<file path="src/rtl/branch_cond_unit.sv">
// ============================================================================
// Module      : branch_cond_unit
// Description : Conditional-branch evaluator. Accepts a branch request,
//               waits for the ALU flags to settle, evaluates a 4-bit
//               condition code and returns taken/not-taken together with
//               a one-cycle PC-load strike for the fetch stage.
//               Optional feature macro: BRANCH_STATS_EN (taken / not-taken
//               saturating statistics counters).
// Revision    : 1.0 - initial release
// ============================================================================
`default_nettype none

module branch_cond_unit #(
  parameter int ADDR_W = 8,
  parameter int STAT_W = 16
) (
  input  logic              clk,
  input  logic              rst,
  input  logic              flush,
  input  logic              cy,
  input  logic              ov,
  input  logic              zf,
  input  logic              sf,
  input  logic              flags_busy,
  input  logic              br_valid,
  output logic              br_ready,
  input  logic [3:0]        br_cond,
  input  logic [ADDR_W-1:0] br_target,
  output logic              res_valid,
  input  logic              res_ready,
  output logic              res_taken,
  output logic              res_err,
  output logic              pc_load,
  output logic [ADDR_W-1:0] pc_target,
  input  logic              stat_clr,
  output logic [STAT_W-1:0] stat_taken,
  output logic [STAT_W-1:0] stat_ntkn
);

  typedef enum logic [1:0] {
    S_IDLE = 2'd0,
    S_WAIT = 2'd1,
    S_EVAL = 2'd2,
    S_RESP = 2'd3
  } state_t;

  state_t              state_q, state_d;
  logic [3:0]          cond_q, cond_d;
  logic [ADDR_W-1:0]   target_q, target_d;
  logic                taken_q, taken_d;
  logic                err_q, err_d;
  logic                pc_load_q, pc_load_d;

  logic                eval_taken;
  logic                eval_err;
  logic                accept;
  logic                handshake;

  // Request acceptance and result handshake; flush blocks both.
  assign accept    = (state_q == S_IDLE) && br_valid && !flush;
  assign handshake = (state_q == S_RESP) && res_ready && !flush;

  assign br_ready  = (state_q == S_IDLE);
  assign res_valid = (state_q == S_RESP);
  assign res_taken = taken_q;
  assign res_err   = err_q;
  assign pc_load   = pc_load_q;
  assign pc_target = target_q;

  // Condition-code decode against the live flag values.
  always_comb begin
    eval_taken = 1'b0;
    eval_err   = 1'b0;
    case (cond_q)
      4'd0:    eval_taken = 1'b1;
      4'd1:    eval_taken = zf;
      4'd2:    eval_taken = !zf;
      4'd3:    eval_taken = cy;
      4'd4:    eval_taken = !cy;
      4'd5:    eval_taken = sf;
      4'd6:    eval_taken = !sf;
      4'd7:    eval_taken = ov;
      4'd8:    eval_taken = !ov;
      4'd9:    eval_taken = sf ^ ov;
      4'd10:   eval_taken = !(sf ^ ov);
      4'd11:   eval_taken = !zf && !(sf ^ ov);
      4'd12:   eval_taken = zf || (sf ^ ov);
      default: eval_err   = 1'b1;
    endcase
  end

  // Next-state and datapath logic; flush overrides everything at the end.
  always_comb begin
    state_d   = state_q;
    cond_d    = cond_q;
    target_d  = target_q;
    taken_d   = taken_q;
    err_d     = err_q;
    pc_load_d = 1'b0;
    case (state_q)
      S_IDLE: begin
        if (accept) begin
          cond_d   = br_cond;
          target_d = br_target;
          state_d  = flags_busy ? S_WAIT : S_EVAL;
        end
      end
      S_WAIT: begin
        if (!flags_busy) state_d = S_EVAL;
      end
      S_EVAL: begin
        taken_d = eval_taken;
        err_d   = eval_err;
        state_d = S_RESP;
      end
      S_RESP: begin
        if (res_ready) begin
          pc_load_d = taken_q;
          state_d   = S_IDLE;
        end
      end
      default: state_d = S_IDLE;
    endcase
    if (flush) begin
      state_d   = S_IDLE;
      pc_load_d = 1'b0;
    end
  end

  // State and datapath registers.
  always_ff @(posedge clk or posedge rst) begin
    if (rst) begin
      state_q   <= S_IDLE;
      cond_q    <= 4'd0;
      target_q  <= '0;
      taken_q   <= 1'b0;
      err_q     <= 1'b0;
      pc_load_q <= 1'b0;
    end else begin
      state_q   <= state_d;
      cond_q    <= cond_d;
      target_q  <= target_d;
      taken_q   <= taken_d;
      err_q     <= err_d;
      pc_load_q <= pc_load_d;
    end
  end

`ifdef BRANCH_STATS_EN
  logic [STAT_W-1:0] stat_taken_q, stat_taken_d;
  logic [STAT_W-1:0] stat_ntkn_q, stat_ntkn_d;

  // Saturating counters bumped on each result handshake; clear has priority.
  always_comb begin
    stat_taken_d = stat_taken_q;
    stat_ntkn_d  = stat_ntkn_q;
    if (stat_clr) begin
      stat_taken_d = '0;
      stat_ntkn_d  = '0;
    end else if (handshake) begin
      if (taken_q) begin
        if (!(&stat_taken_q)) stat_taken_d = stat_taken_q + 1'b1;
      end else begin
        if (!(&stat_ntkn_q)) stat_ntkn_d = stat_ntkn_q + 1'b1;
      end
    end
  end

  // Statistics registers.
  always_ff @(posedge clk or posedge rst) begin
    if (rst) begin
      stat_taken_q <= '0;
      stat_ntkn_q  <= '0;
    end else begin
      stat_taken_q <= stat_taken_d;
      stat_ntkn_q  <= stat_ntkn_d;
    end
  end

  assign stat_taken = stat_taken_q;
  assign stat_ntkn  = stat_ntkn_q;
`else
  logic unused_stat;

  assign unused_stat = stat_clr ^ handshake;
  assign stat_taken  = '0;
  assign stat_ntkn   = '0;
`endif

endmodule

`default_nettype wire

</file>
<file path="config.mk">
export PLATFORM = ihp-sg13g2
export DESIGN_NAME = branch_cond_unit
export DESIGN_NICKNAME = d
export VERILOG_FILES = /design/src/rtl/branch_cond_unit.sv
export SDC_FILE = /design/constraint.sdc
export NUM_CORES = 1
export LEC_CHECK = 0
export BUFFER_PORTS_ARGS = -buffer_cell sg13g2_buf_4
export CAP_MARGIN = 20
export CORE_UTILIZATION = 40
export DETAILED_ROUTE_END_ITERATION = 12
export PLACE_DENSITY_LB_ADDON = 0.25
export SETUP_SLACK_MARGIN = 0.1
export SLEW_MARGIN = 20
export SYNTH_ARGS = -nofsm -noshare
export SYNTH_HDL_FRONTEND = slang
export SYNTH_SLANG_ARGS = --single-unit
</file>
<file path="constraint.sdc">
create_clock -name clk -period 0.8 [get_ports clk]
set_input_delay 0.08 -clock clk [delete_from_list [all_inputs] [get_ports clk]]
set_output_delay 0.08 -clock clk [all_outputs]
set_load 0.01 [all_outputs]
</file>
# After elaboration in Yosys (flattened, before gate mapping)
# Cells that the tools add are included.
dict set report totals {
  ff_bits 17
  input_bits 23
  output_inout_bits 45
  elab_cells 51
}
dict set report op_classes {
  n_eq_ne 18
  n_mux 11
  bitwise 1
  n_reduce_logical 15
}
# cell n
set op_table {}
lappend op_table {{4-bit equality test, second input constant} 5}
lappend op_table {{4-bit by 3-bit equality test with 1-bit output, second input constant} 4}
lappend op_table {{1-bit case mux with 13 select lines} 1}
lappend op_table {{13-bit OR reduction} 1}
lappend op_table {{2-bit two-way mux} 5}
lappend op_table {{4-bit by 2-bit equality test with 1-bit output, second input constant} 2}
lappend op_table {{2-bit case mux with 4 select lines} 1}
lappend op_table {{1-bit zero test} 6}
lappend op_table {{3-bit by 2-bit != test with 1-bit output, second input constant} 2}
lappend op_table {{2-bit equality test, second input constant} 2}
lappend op_table {{4-bit by 1-bit equality test with 1-bit output, second input constant} 1}
lappend op_table {{4-bit zero test} 1}
lappend op_table {{1-bit two-way mux} 4}
lappend op_table {{1-bit logical AND} 3}
lappend op_table {{3-bit != test, second input constant} 1}
lappend op_table {{3-bit AND reduction} 1}
lappend op_table {{2-bit by 1-bit equality test with 1-bit output, second input constant} 1}
lappend op_table {{2-bit zero test} 1}
lappend op_table {{2-bit AND reduction} 1}
lappend op_table {{1-bit logical OR} 1}
lappend op_table {{1-bit XOR} 1}

# Longest topological paths before layout
# Gate-level depths: netlist of the first run.
dict set report depth {
  word_depth 6
  ltp_mapped 4
  ltp_nobuf 4
}

# Worst setup path after synthesis of the first run
# OpenSTA, ideal clock, no wires.
dict set report synth_path {
  path_type {reg2reg}
  startpoint {register state_q[0]}
  endpoint {register cond_q[1]}
  setup_ps 119
  arrival_ps 725
  required_ps 681
  slack_ps -44
  stages_incl_launch_ff 5
  path_buffers 1
  period_less_slack_ps 844
  path_cell_list {dfrbpq_1 -> nor2_2 -> nand3b_1 -> buf_4 -> mux2_1}
}
dict set report synth_via {
  elab_chain_len 4
}
# item line_no
set synth_lines {}
lappend synth_lines {{from (decl)} 47} ;# state_t state_q, state_d;
lappend synth_lines {{from (signal assigned)} 140} ;# state_q <= state_d;
lappend synth_lines {{2-bit zero test (*)} n/a}
lappend synth_lines {{named net br_ready} 26} ;# output logic br_ready,
lappend synth_lines {{1-bit logical AND (2 in series)} 60} ;# assign accept = (state_q == S_IDLE) && br_valid && !flush;
lappend synth_lines {{2-bit AND reduction (no source line) (*)} n/a}
lappend synth_lines {{to (signal assigned)} 141} ;# cond_q <= cond_d;
lappend synth_lines {{to (decl)} 48} ;# logic [3:0] cond_q, cond_d;
# The timed path passes the listed nets; every way through them passes the cells marked *.
# A chain may end at the register's enable or synchronous reset.

# Worst setup path in the final report of the first run
dict set report layout_path {
  startpoint {register state_q[1]}
  endpoint {register target_q[6] (netlist: pc_target[6])}
}
dict set report layout_via {
  elab_chain_len 4
}
# item line_no
set layout_lines {}
lappend layout_lines {{2-bit zero test (*)} {60, 100}}
lappend layout_lines {{1-bit logical AND (2 in series)} 60}
lappend layout_lines {{2-bit AND reduction (no source line) (*)} n/a}
lappend layout_lines {{to (signal assigned)} 142} ;# target_q <= target_d;
lappend layout_lines {{to (decl)} 49} ;# logic [ADDR_W-1:0] target_q, target_d;
# Every way passes the cells marked *; elsewhere a longest branch is shown, timed or not.

==> out/metrics.yaml, run 1 <==
crit_path_cell_trace: "nor2_2 -> nand3b_1 -> buf_4 -> buf_16 -> mux2_1"
syn_avg_cell_area_sq_um: 15.8
gp_congestion: 0.548
required_ns: 0.87
setup_viol: 1
initial_core_util_pct: 41.2
wl_metal3_microns: 1440
cp.arrival_ns: 0.87
rsz0062_at_grt: "yes"
max_freq_mhz: 1250
n_antenna_cell: 0
io_buffers: 34
yosysTopAreaCellShare_pct: 48.2
power.leakage_nw: 122
finalNetCount: 188
grt_pass1_vias: 795
ioPinCount: 68
path_max_fanout: 8
synth-warning-count: 1
switching_power_mw: 0.552
gr-total-overflow: 0
critPathTopFamily: "flip-flops"
first_pass_iters: 2
yosysTopAreaCell: "dfrbpq_1"
fin_crit_ns: 0.803
clk_pin_slew_worst_paths_ns: 0.06
critPathSlowestCell: "dfrbpq_2"
wl_microns: 3840
dr_wl_metal4_microns: 35
synth_ff_type: "dfrbpq_1"
synthDistinctLibCells: 23
antenna_found_initial: 0
wl_per_cell_microns: 23.2
fin_crit_sh_pct: 100
final.setup.worst_slack_ns: -0.00251
syn_inst: 109
ys_top_cells_by_area: "dfrbpq_1, mux2_1, buf_1"
grt_pass1_wl_microns: 5620
yosysMostFrequentCell: "buf_1"
rows: 17
ctsHoldBuffers: 0
drive_above_1_share_pct: 35.5
antenna_left: 0
root_buffer: "buf_2"
tightest_slew_ns: 0.217
cts.sinks: 17
wl_metal2_microns: 2370
switching_share_pct: 22.2
synth_area_sq_um: 1730
hold_viol: 0
synth_common_cells: "buf_1, dfrbpq_1, mux2_1, inv_1"
syn_to_final_growth_pct: 48.4
yosysSeqAreaShare_pct: 48.2
crit_type: "reg2reg"
slowest_delay_ns: 0.21
skew_ns: 0.00271
clockBufferDepth: 2
p_comb_share_pct: 26.8
pre_cts_ws_ns: -0.00342
htreeDepth: 2
powerDensity_nw_per_um2: 972
fp.dieW_microns: 101
power_frac_clock_pct: 13.0
vias: 744
die_h_microns: 101
placed_cell_area_sq_um: 2320
dp_hpwl_microns: 3060
setup.worst_path.start_class: "register"
drtIter0Drc: 30
route.detailed.drc: 0
violations: "setup timing"
cts_tree: "done"
coreArea_sq_um: 4190
drv_fanout: 0
grt_max_degree: 9
synth_seq_cells: 17
slew_violations: 0
cp-end-kind: "register"
status: "finished, violations left"
via_per_inst: 4.48
die-area_sq_um: 10100
final.setup.tns_ns: -0.00251
track_usage_pct: 5.36
seq_power_share_pct: 60.2
finalInstanceArea_sq_um: 2560
ir_worst_vdd_mv: 4.13
numCtsBuffers: 5
hold_class: "in2reg"
drv_cap: 0
path_buf_inv: 2
clock_latency_ns: 0.18
n_tap_cell: 0
slew_headroom_pct: 91.4
p_int_mw: 1.94
==> through the flow <==
stage          hold WS [ns]  total power, mW  util (%)  instances
6_report             0.0365             2.49      61.1        166
5_1_grt             0.00772             2.63      61.1        166
4_1_cts              0.0169             2.45      58.1        164
3_5_place_dp          0.220             2.10      55.4        152
3_3_place_gp          0.221             2.09      55.4        152
2_1_floorplan         0.139             1.81         -        140
==> routing by layer <==
metal / vias to the layer above / part of all wire, % / track usage, %
Metal5: - / 0 / 0
Metal4: 0 / 0.91 / 0
Metal3: 8 / 37 / 7.02
Metal2: 312 / 62 / 15.5
Metal1: 424 / - / -
==> state kept, by name, summed over array words and instances (netlist names) <==
| signal | flops |
|---|---|
| cond_q | 4 |
| pc_load | 1 |
| pc_target | 8 |
| res_err | 1 |
| res_taken | 1 |
| state_q | 2 |
==> power by group through the flow <==
stage | combinational [mW] | sequential (mW) | clock [mW]
final | 0.667 | 1.50 | 0.324
after global placement | 0.582 | 1.51 | 0
after global routing | 0.732 | 1.52 | 0.379
after detailed placement | 0.588 | 1.52 | 0
after floorplan | 0.293 | 1.52 | 0
after CTS | 0.610 | 1.50 | 0.339
==> cells in the final DEF, fill, tap and decap left out, types with 4 or more instances in the layout <==
| cell type | netlist | final |
|---|---|---|
| buf_4 | 1 | 33 |
| tielo | 1 | 32 |
| mux2_1 | 13 | 13 |
| dfrbpq_1 | 17 | 13 |
| inv_1 | 7 | 10 |
| buf_2 | 0 | 8 |
| buf_1 | 32 | 8 |
| buf_8 | 0 | 6 |
| o21ai_1 | 5 | 5 |
| dfrbpq_2 | 0 | 4 |
==> cell families (layout without fill, tap and decap cells) <==
logic type             count (synthesis)  count (layout)  share of synthesized area (%)
other                                  1              32                          0.420
buffers and inverters                 40              66                           16.5
XOR/XNOR                               1               1                          0.840
multiplexers                          13              13                           13.7
AND/OR/NAND/NOR                       26              26                           14.3
AO/OA/AOI/OAI                         11              11                           6.09
flip-flops                            17              17                           48.2
==> worst reg2reg max path, stage by stage (launching register included) <==
cell	delay [ns]
dfrbpq_2	0.21
nor2_2	0.07
nand3b_1	0.09
buf_4	0.11
buf_16	0.08
mux2_1	0.13
==> path summary, 6_finish.rpt <==
check / cells past startpoint / start / slack [ns] / to
setup / recovery: 5 / state_q[1] / -0.003 / pc_target[6]
hold / removal: 2 / flush / 0.04 / pc_load
setup reg to reg: 5 / state_q[1] / -0.003 / pc_target[6]
hold reg to reg: 2 / res_err / 0.31 / res_err
max in group asynchronous: 3 / rst / 0.38 / pc_target[3]
min in group asynchronous: 2 / rst / 0.27 / pc_target[1]
==> final cells by class <==
class	count	area, sq um
flip-flops and latches	17	840
clock inverters	3	16.3
clock buffers	5	45.4
inverters	7	38.1
fillers	220	1630
tie cells	32	232
multi-input cells	51	640
repair buffers	51	751
==> timing repair <==
action,CTS,global route
resized for setup,3,14
pin swaps,6,4
setup buffers,4,2
endpoints found under the setup margin,16,19
Note: power is estimated with default switching activity, not from simulation.
==> inputs of run 2 (changes only) <==
--- a/config.mk
+++ b/config.mk
@@ -7,10 +7,11 @@
 export LEC_CHECK = 0
 export BUFFER_PORTS_ARGS = -buffer_cell sg13g2_buf_4
 export CAP_MARGIN = 20
-export CORE_UTILIZATION = 40
+export CORE_UTILIZATION = 35
 export DETAILED_ROUTE_END_ITERATION = 12
 export PLACE_DENSITY_LB_ADDON = 0.25
 export SETUP_SLACK_MARGIN = 0.1
+export SKIP_LAST_GASP = 1
 export SLEW_MARGIN = 20
 export SYNTH_ARGS = -nofsm -noshare
 export SYNTH_HDL_FRONTEND = slang
==> run 2 against run 1 <==
Against the previous run:
- the flow now finishes without violations
- first-iteration DRC count rose by 37%
- worst setup slack improved by 0.023 ns
- sequential cell count unchanged
- count of clock-buffer cells in the layout unchanged
- combinational power is 3.9% lower
- routed wire length up 0.10%
- global-route usage fell by 0.29 points
- clock power is 35% higher
- critical endpoint is now res_taken
- largest power group unchanged
==> out/metrics.yaml, run 2 (same netlist as run 1, synthesis figures left out) <==
setup_viol: 0  # -1
initial_core_util_pct: 36.5  # -4.7 points
htreeDepth: 2  # unchanged
clockBufferDepth: 2  # unchanged
crit_type: "reg2reg"
clk_pin_slew_worst_paths_ns: 0.04  # -0.02 ns
cp.arrival_ns: 0.82  # -0.05 ns
dp_hpwl_microns: 3110  # +1.6%
via_per_inst: 4.47  # -0.35%
rsz0062_at_grt: "yes"
status: "finished, final reports clean"
grt_max_degree: 9  # unchanged
cp-end-kind: "register"
power.leakage_nw: 157  # +28%
vias: 728  # -2.2%
wl_per_cell_microns: 23.6  # +1.9%
die_h_microns: 105  # +4.5%
ctsHoldBuffers: 0  # unchanged
track_usage_pct: 5.08  # -0.29 points
hold_class: "in2reg"
n_tap_cell: 0  # unchanged
gr-total-overflow: 0  # unchanged
placed_cell_area_sq_um: 2290  # -1.2%
skew_ns: 0.00345  # +0.000739 ns
required_ns: 0.84  # -0.03 ns
clock_latency_ns: 0.18  # about the same
powerDensity_nw_per_um2: 1030  # +6.3%
p_total_mw: 2.59  # +3.8%
largest_reg_flops: 8  # unchanged
wl_microns: 3850  # +0.10%
placedCellCount: 150  # -1.3%
first_pass_iters: 4  # +2
layout_commonest_cell: "buf_4"
grt_pass1_wl_microns: 5820  # +3.6%
coreArea_sq_um: 4740  # +13%
antenna_found_initial: 0  # unchanged
grt_pass1_vias: 875  # +10%
syn_to_final_growth_pct: 45.0
route.top_layer_used: "Metal3"
gp_congestion: 0.526  # -4.1%
drv_cap: 0  # unchanged
drv_fanout: 0  # unchanged
root_buffer: "buf_4"
io_buffers: 34  # unchanged
ioPinCount: 68  # unchanged
ir_worst_vdd_mv: 7.42  # +79%
route.detailed.drc: 0  # unchanged
finalNetCount: 185  # -1.6%
wl_metal3_microns: 1580  # +9.9%
drtIter0Drc: 41  # +37%
slew_violations: 0  # unchanged
fillers: 275  # +25%
rows: 18  # +1
setup.worst_path.start_class: "register"
cts.sinks: 17  # unchanged
final_cell_mix: "buf_4, tielo, mux2_1"
die-area_sq_um: 11100  # +9.2%
multi_input_area_sq_um: 633  # -1.1%
finalInstanceArea_sq_um: 2500  # -2.3%
max_freq_mhz: 1280  # +3.0%
tightest_slew_ns: 0.116  # -0.101 ns
seqCellArea_sq_um: 842  # +0.22%
fin_crit_ns: 0.779  # -0.0235 ns
n_antenna_cell: 0  # unchanged
dr_wl_metal4_microns: 0  # -100%
drive_above_1_share_pct: 36.2  # +0.65 points
fp.dieW_microns: 105  # +4.5%
fin_crit_sh_pct: 97.4  # -2.9 points
instances_no_fill: 163  # -1.8%
slew_headroom_pct: 95.4  # +4.0 points
antenna_left: 0  # unchanged
numCtsBuffers: 5  # unchanged
wl_metal2_microns: 2260  # -4.4%
cts_tree: "done"
path_max_fanout: 8  # unchanged
hold_viol: 0  # unchanged
==> run 2: through the flow <==
step / TNS (ns) / setup slack (ns) / hold WS [ns] / utilization [%]
6_report: 0 / 0.0210 / 0.0371 / 52.9
5_1_grt: -0.255 / -0.0301 / 0.0203 / 52.9
4_1_cts: 0 / 0.0198 / 0.0327 / 51.4
3_5_place_dp: 0 / 0.00731 / 0.226 / 48.4
3_3_place_gp: 0 / 0.0223 / 0.225 / 48.4
2_1_floorplan: -0.342 / -0.0345 / 0.139 / -
==> run 2: worst paths after layout <==
kind | startpoint | to | slack (ns) | cells after the start
worst min register to register | res_taken | pc_load | 0.30 | 2
worst min-delay path | flush | pc_load | 0.04 | 2
max in group asynchronous | rst | cond_q[1] | 0.49 | 3
worst max-delay path | cond_q[1] | res_taken | 0.02 | 4
worst max register to register | cond_q[1] | res_taken | 0.02 | 4
min in group asynchronous | rst | pc_target[2] | 0.12 | 2
==> run 2: layout make-up <==
class                           count  area share (%)
Sequential cell                    17            33.6
Multi-Input combinational cell     51            25.3
Clock buffer                        5            2.90
Tie cell                           32            9.28
Timing Repair Buffer               48            26.7
Inverter                            7            1.52
Clock inverter                      3           0.652
==> run 2: critical path, stage by stage, from the launching register on <==
cell and delay, ns:
dfrbpq_2 0.22, buf_2 0.10, and3_1 0.11, o21ai_1 0.08, a221oi_1 0.14
==> run 2: where the power goes <==
group / total (mW) / switching (mW) / internal [mW]
registers: 1.51 / 0.108 / 1.40
logic: 0.641 / 0.246 / 0.395
clock network: 0.436 / 0.196 / 0.240
==> run 2: what timing repair did <==
item / 4_1_cts / 5_1_grt
gates resized for setup: 7 / 8
setup endpoints to repair: 15 / 17
setup buffers: 3 / 2
pin swaps: 1 / 2
==> run 2: metal layers <==
| layer | up-vias | track usage [%] |
|---|---|---|
| Metal1 | 416 | - |
| Metal2 | 312 | 13.3 |
| Metal3 | 0 | 7.68 |
| Metal4 | 0 | 0 |
| Metal5 | - | 0 |
==> inputs of run 3 (changes only) <==
--- a/config.mk
+++ b/config.mk
@@ -5,10 +5,10 @@
 export SDC_FILE = /design/constraint.sdc
 export NUM_CORES = 1
 export LEC_CHECK = 0
-export BUFFER_PORTS_ARGS = -buffer_cell sg13g2_buf_4
 export CAP_MARGIN = 20
 export CORE_UTILIZATION = 35
 export DETAILED_ROUTE_END_ITERATION = 12
+export DONT_BUFFER_PORTS = 1
 export PLACE_DENSITY_LB_ADDON = 0.25
 export SETUP_SLACK_MARGIN = 0.1
 export SKIP_LAST_GASP = 1
==> constraint.sdc (replaced) <==
create_clock -name clk -period 0.8 [get_ports clk]
set_input_delay 0.04 -clock clk [delete_from_list [all_inputs] [get_ports clk]]
set_output_delay 0.04 -clock clk [all_outputs]
set_load 0.01 [all_outputs]
==> run 3 against run 2 <==
Against the previous run:
- sequential power hardly changed
- clock skew shrank 0.0014 ns
- via count shrank 7.8%
- sequential share of layout area is 3.9 points higher
- fmax is 1.9% lower
- sequential cell count unchanged
- worst setup slack lost 0.015 ns
- die area unchanged
- design area shrank 10%
- worst hold slack got worse by 0.032 ns
- combinational power decreased by 36%
- largest cell class unchanged
==> out/metrics.yaml, run 3 (same netlist as run 1, synthesis figures left out) <==
n_tap_cell: 0  # unchanged
pre_cts_ws_ns: 0.00433  # -0.00298 ns
ir_worst_vdd_mv: 11.9  # +60%
largest_reg_flops: 8  # unchanged
die-area_sq_um: 11100  # unchanged
final.setup.tns_ns: 0  # unchanged
p_total_mw: 2.40  # -7.4%
drtIter0Drc: 26  # -37%
hold_viol: 0  # unchanged
dp_hpwl_microns: 2890  # -7.2%
final_util_pct: 47.4  # -5.5 points
die_h_microns: 105  # unchanged
ioPinCount: 68  # unchanged
htreeDepth: 2  # unchanged
setup_viol: 0  # unchanged
fin_crit_ns: 0.794  # +0.0149 ns
dr_wl_metal4_microns: 13  # +13 microns
rsz0062_at_grt: "yes"
drive_above_1_share_pct: 12.1  # -24 points
gp_congestion: 0.526  # about the same
route.top_layer_used: "Metal4"
grt_pass1_wl_microns: 5560  # -4.5%
slew_violations: 0  # unchanged
final_cell_mix: "tielo, dlygate4sd3_1, buf_1"
layout_commonest_cell: "tielo"
clockBufferDepth: 2  # unchanged
final.setup.worst_slack_ns: 0.00607  # -0.0149 ns
drv_fanout: 0  # unchanged
rows: 18  # unchanged
clock_latency_ns: 0.18  # about the same
wl_per_cell_microns: 25.2  # +6.9%
track_usage_pct: 4.90  # -0.17 points
grt_max_degree: 9  # unchanged
n_antenna_cell: 0  # unchanged
hold_class: "in2async"
setup.worst_path.start_class: "register"
power.leakage_nw: 164  # +4.9%
drv_cap: 0  # unchanged
cts_tree: "done"
finalNetCount: 171  # -7.6%
path_max_fanout: 3  # -5
status: "finished, final reports clean"
vias: 671  # -7.8%
gr-total-overflow: 0  # unchanged
cp-end-kind: "register"
required_ns: 0.86  # +0.02 ns
antenna_found_initial: 0  # unchanged
syn_to_final_growth_pct: 29.8
wl_metal3_microns: 1560  # -1.6%
numCtsBuffers: 5  # unchanged
antenna_left: 0  # unchanged
wl_microns: 3760  # -2.3%
via_per_inst: 4.50  # +0.83%
crit_type: "reg2reg"
skew_ns: 0.00203  # -0.00141 ns
clk_pin_slew_worst_paths_ns: 0.04  # about the same
cp.arrival_ns: 0.86  # +0.04 ns
grt_pass1_vias: 766  # -12%
root_buffer: "buf_4"
route.detailed.drc: 0  # unchanged
coreArea_sq_um: 4740  # unchanged
fp.dieW_microns: 105  # unchanged
initial_core_util_pct: 36.5  # unchanged
io_buffers: 0  # -100%
cts.sinks: 17  # unchanged
powerDensity_nw_per_um2: 1070  # +3.4%
fin_crit_sh_pct: 99.2  # +1.9 points
first_pass_iters: 4  # unchanged
slew_headroom_pct: 90.9  # -4.5 points
wl_metal2_microns: 2190  # -3.3%
max_freq_mhz: 1260  # -1.9%
tightest_slew_ns: 0.229  # +0.113 ns
hold_slack_ns: 0.00501  # -0.0321 ns
run 3: cell types whose count changed in the layout (fill, tap and decap cells not counted):
cell	previous run	this run
nor2_1	2	3
nor2b_1	2	3
a21oi_2	1	0
buf_2	5	2
buf_1	5	14
nor2b_2	1	0
and2_1	1	0
buf_4	39	6
and2_2	0	1
nor2_2	2	1
a21oi_1	4	5
dlygate4sd3_1	0	16
buf_8	4	1
run 3: worst paths after layout:
path | startpoint | end | slack [ns] | depth (start not counted)
setup / recovery | state_q[1] | pc_target[3] | 0.006 | 5
min in group clk | br_valid | state_q[0] | 0.03 | 2
hold / removal | rst | pc_target[7] | 0.005 | 1
max in group asynchronous | rst | pc_target[0] | 0.50 | 2
setup reg to reg | state_q[1] | pc_target[3] | 0.006 | 5
hold reg to reg | res_err | res_err | 0.34 | 2
run 3: power breakdown:
group	switching, mW	total [mW]	internal (mW)
Sequential	0.143	1.54	1.40
Combinational	0.173	0.411	0.238
Clock	0.200	0.441	0.240
run 3: worst max-delay path, cell delays in order (launching register included):
cell and delay, ns:
dfrbpq_2 0.19, nor2_2 0.06, nand3b_1 0.09, buf_4 0.10, buf_2 0.09, mux2_1 0.14
run 3: area by class of cell:
type | count | area (sq um)
timing repair buffer | 34 | 419
multi-input combinational | 51 | 622
clock buffer | 5 | 72.6
tie | 32 | 232
inverter | 7 | 38.1
sequential | 17 | 842
clock inverter | 3 | 16.3
fill | 295 | 2490
run 3: metal layers:
| layer | track usage, % | up-vias |
|---|---|---|
| Metal1 | - | 386 |
| Metal2 | 13.2 | 280 |
| Metal3 | 7.15 | 5 |
| Metal4 | 0 | 0 |
| Metal5 | 0 | - |
run 3: through the flow:
step           instance area, sq um  std cells
3_5_place_dp                   1820        117
4_1_cts                        2220        147
3_3_place_gp                   1820        117
6_report                       2240        149
2_1_floorplan                  1980        140
5_1_grt                        2240        149
run 3: timing repair:
item | 4_1_cts | 5_1_grt
hold buffers | 16 | 0
endpoints found under the setup margin | 14 | 18
hold endpoints to repair | 14 | 0
pin swaps | 1 | 2
cloned | 0 | 0
setup buffers | 6 | 2
resized for setup | 0 | 4
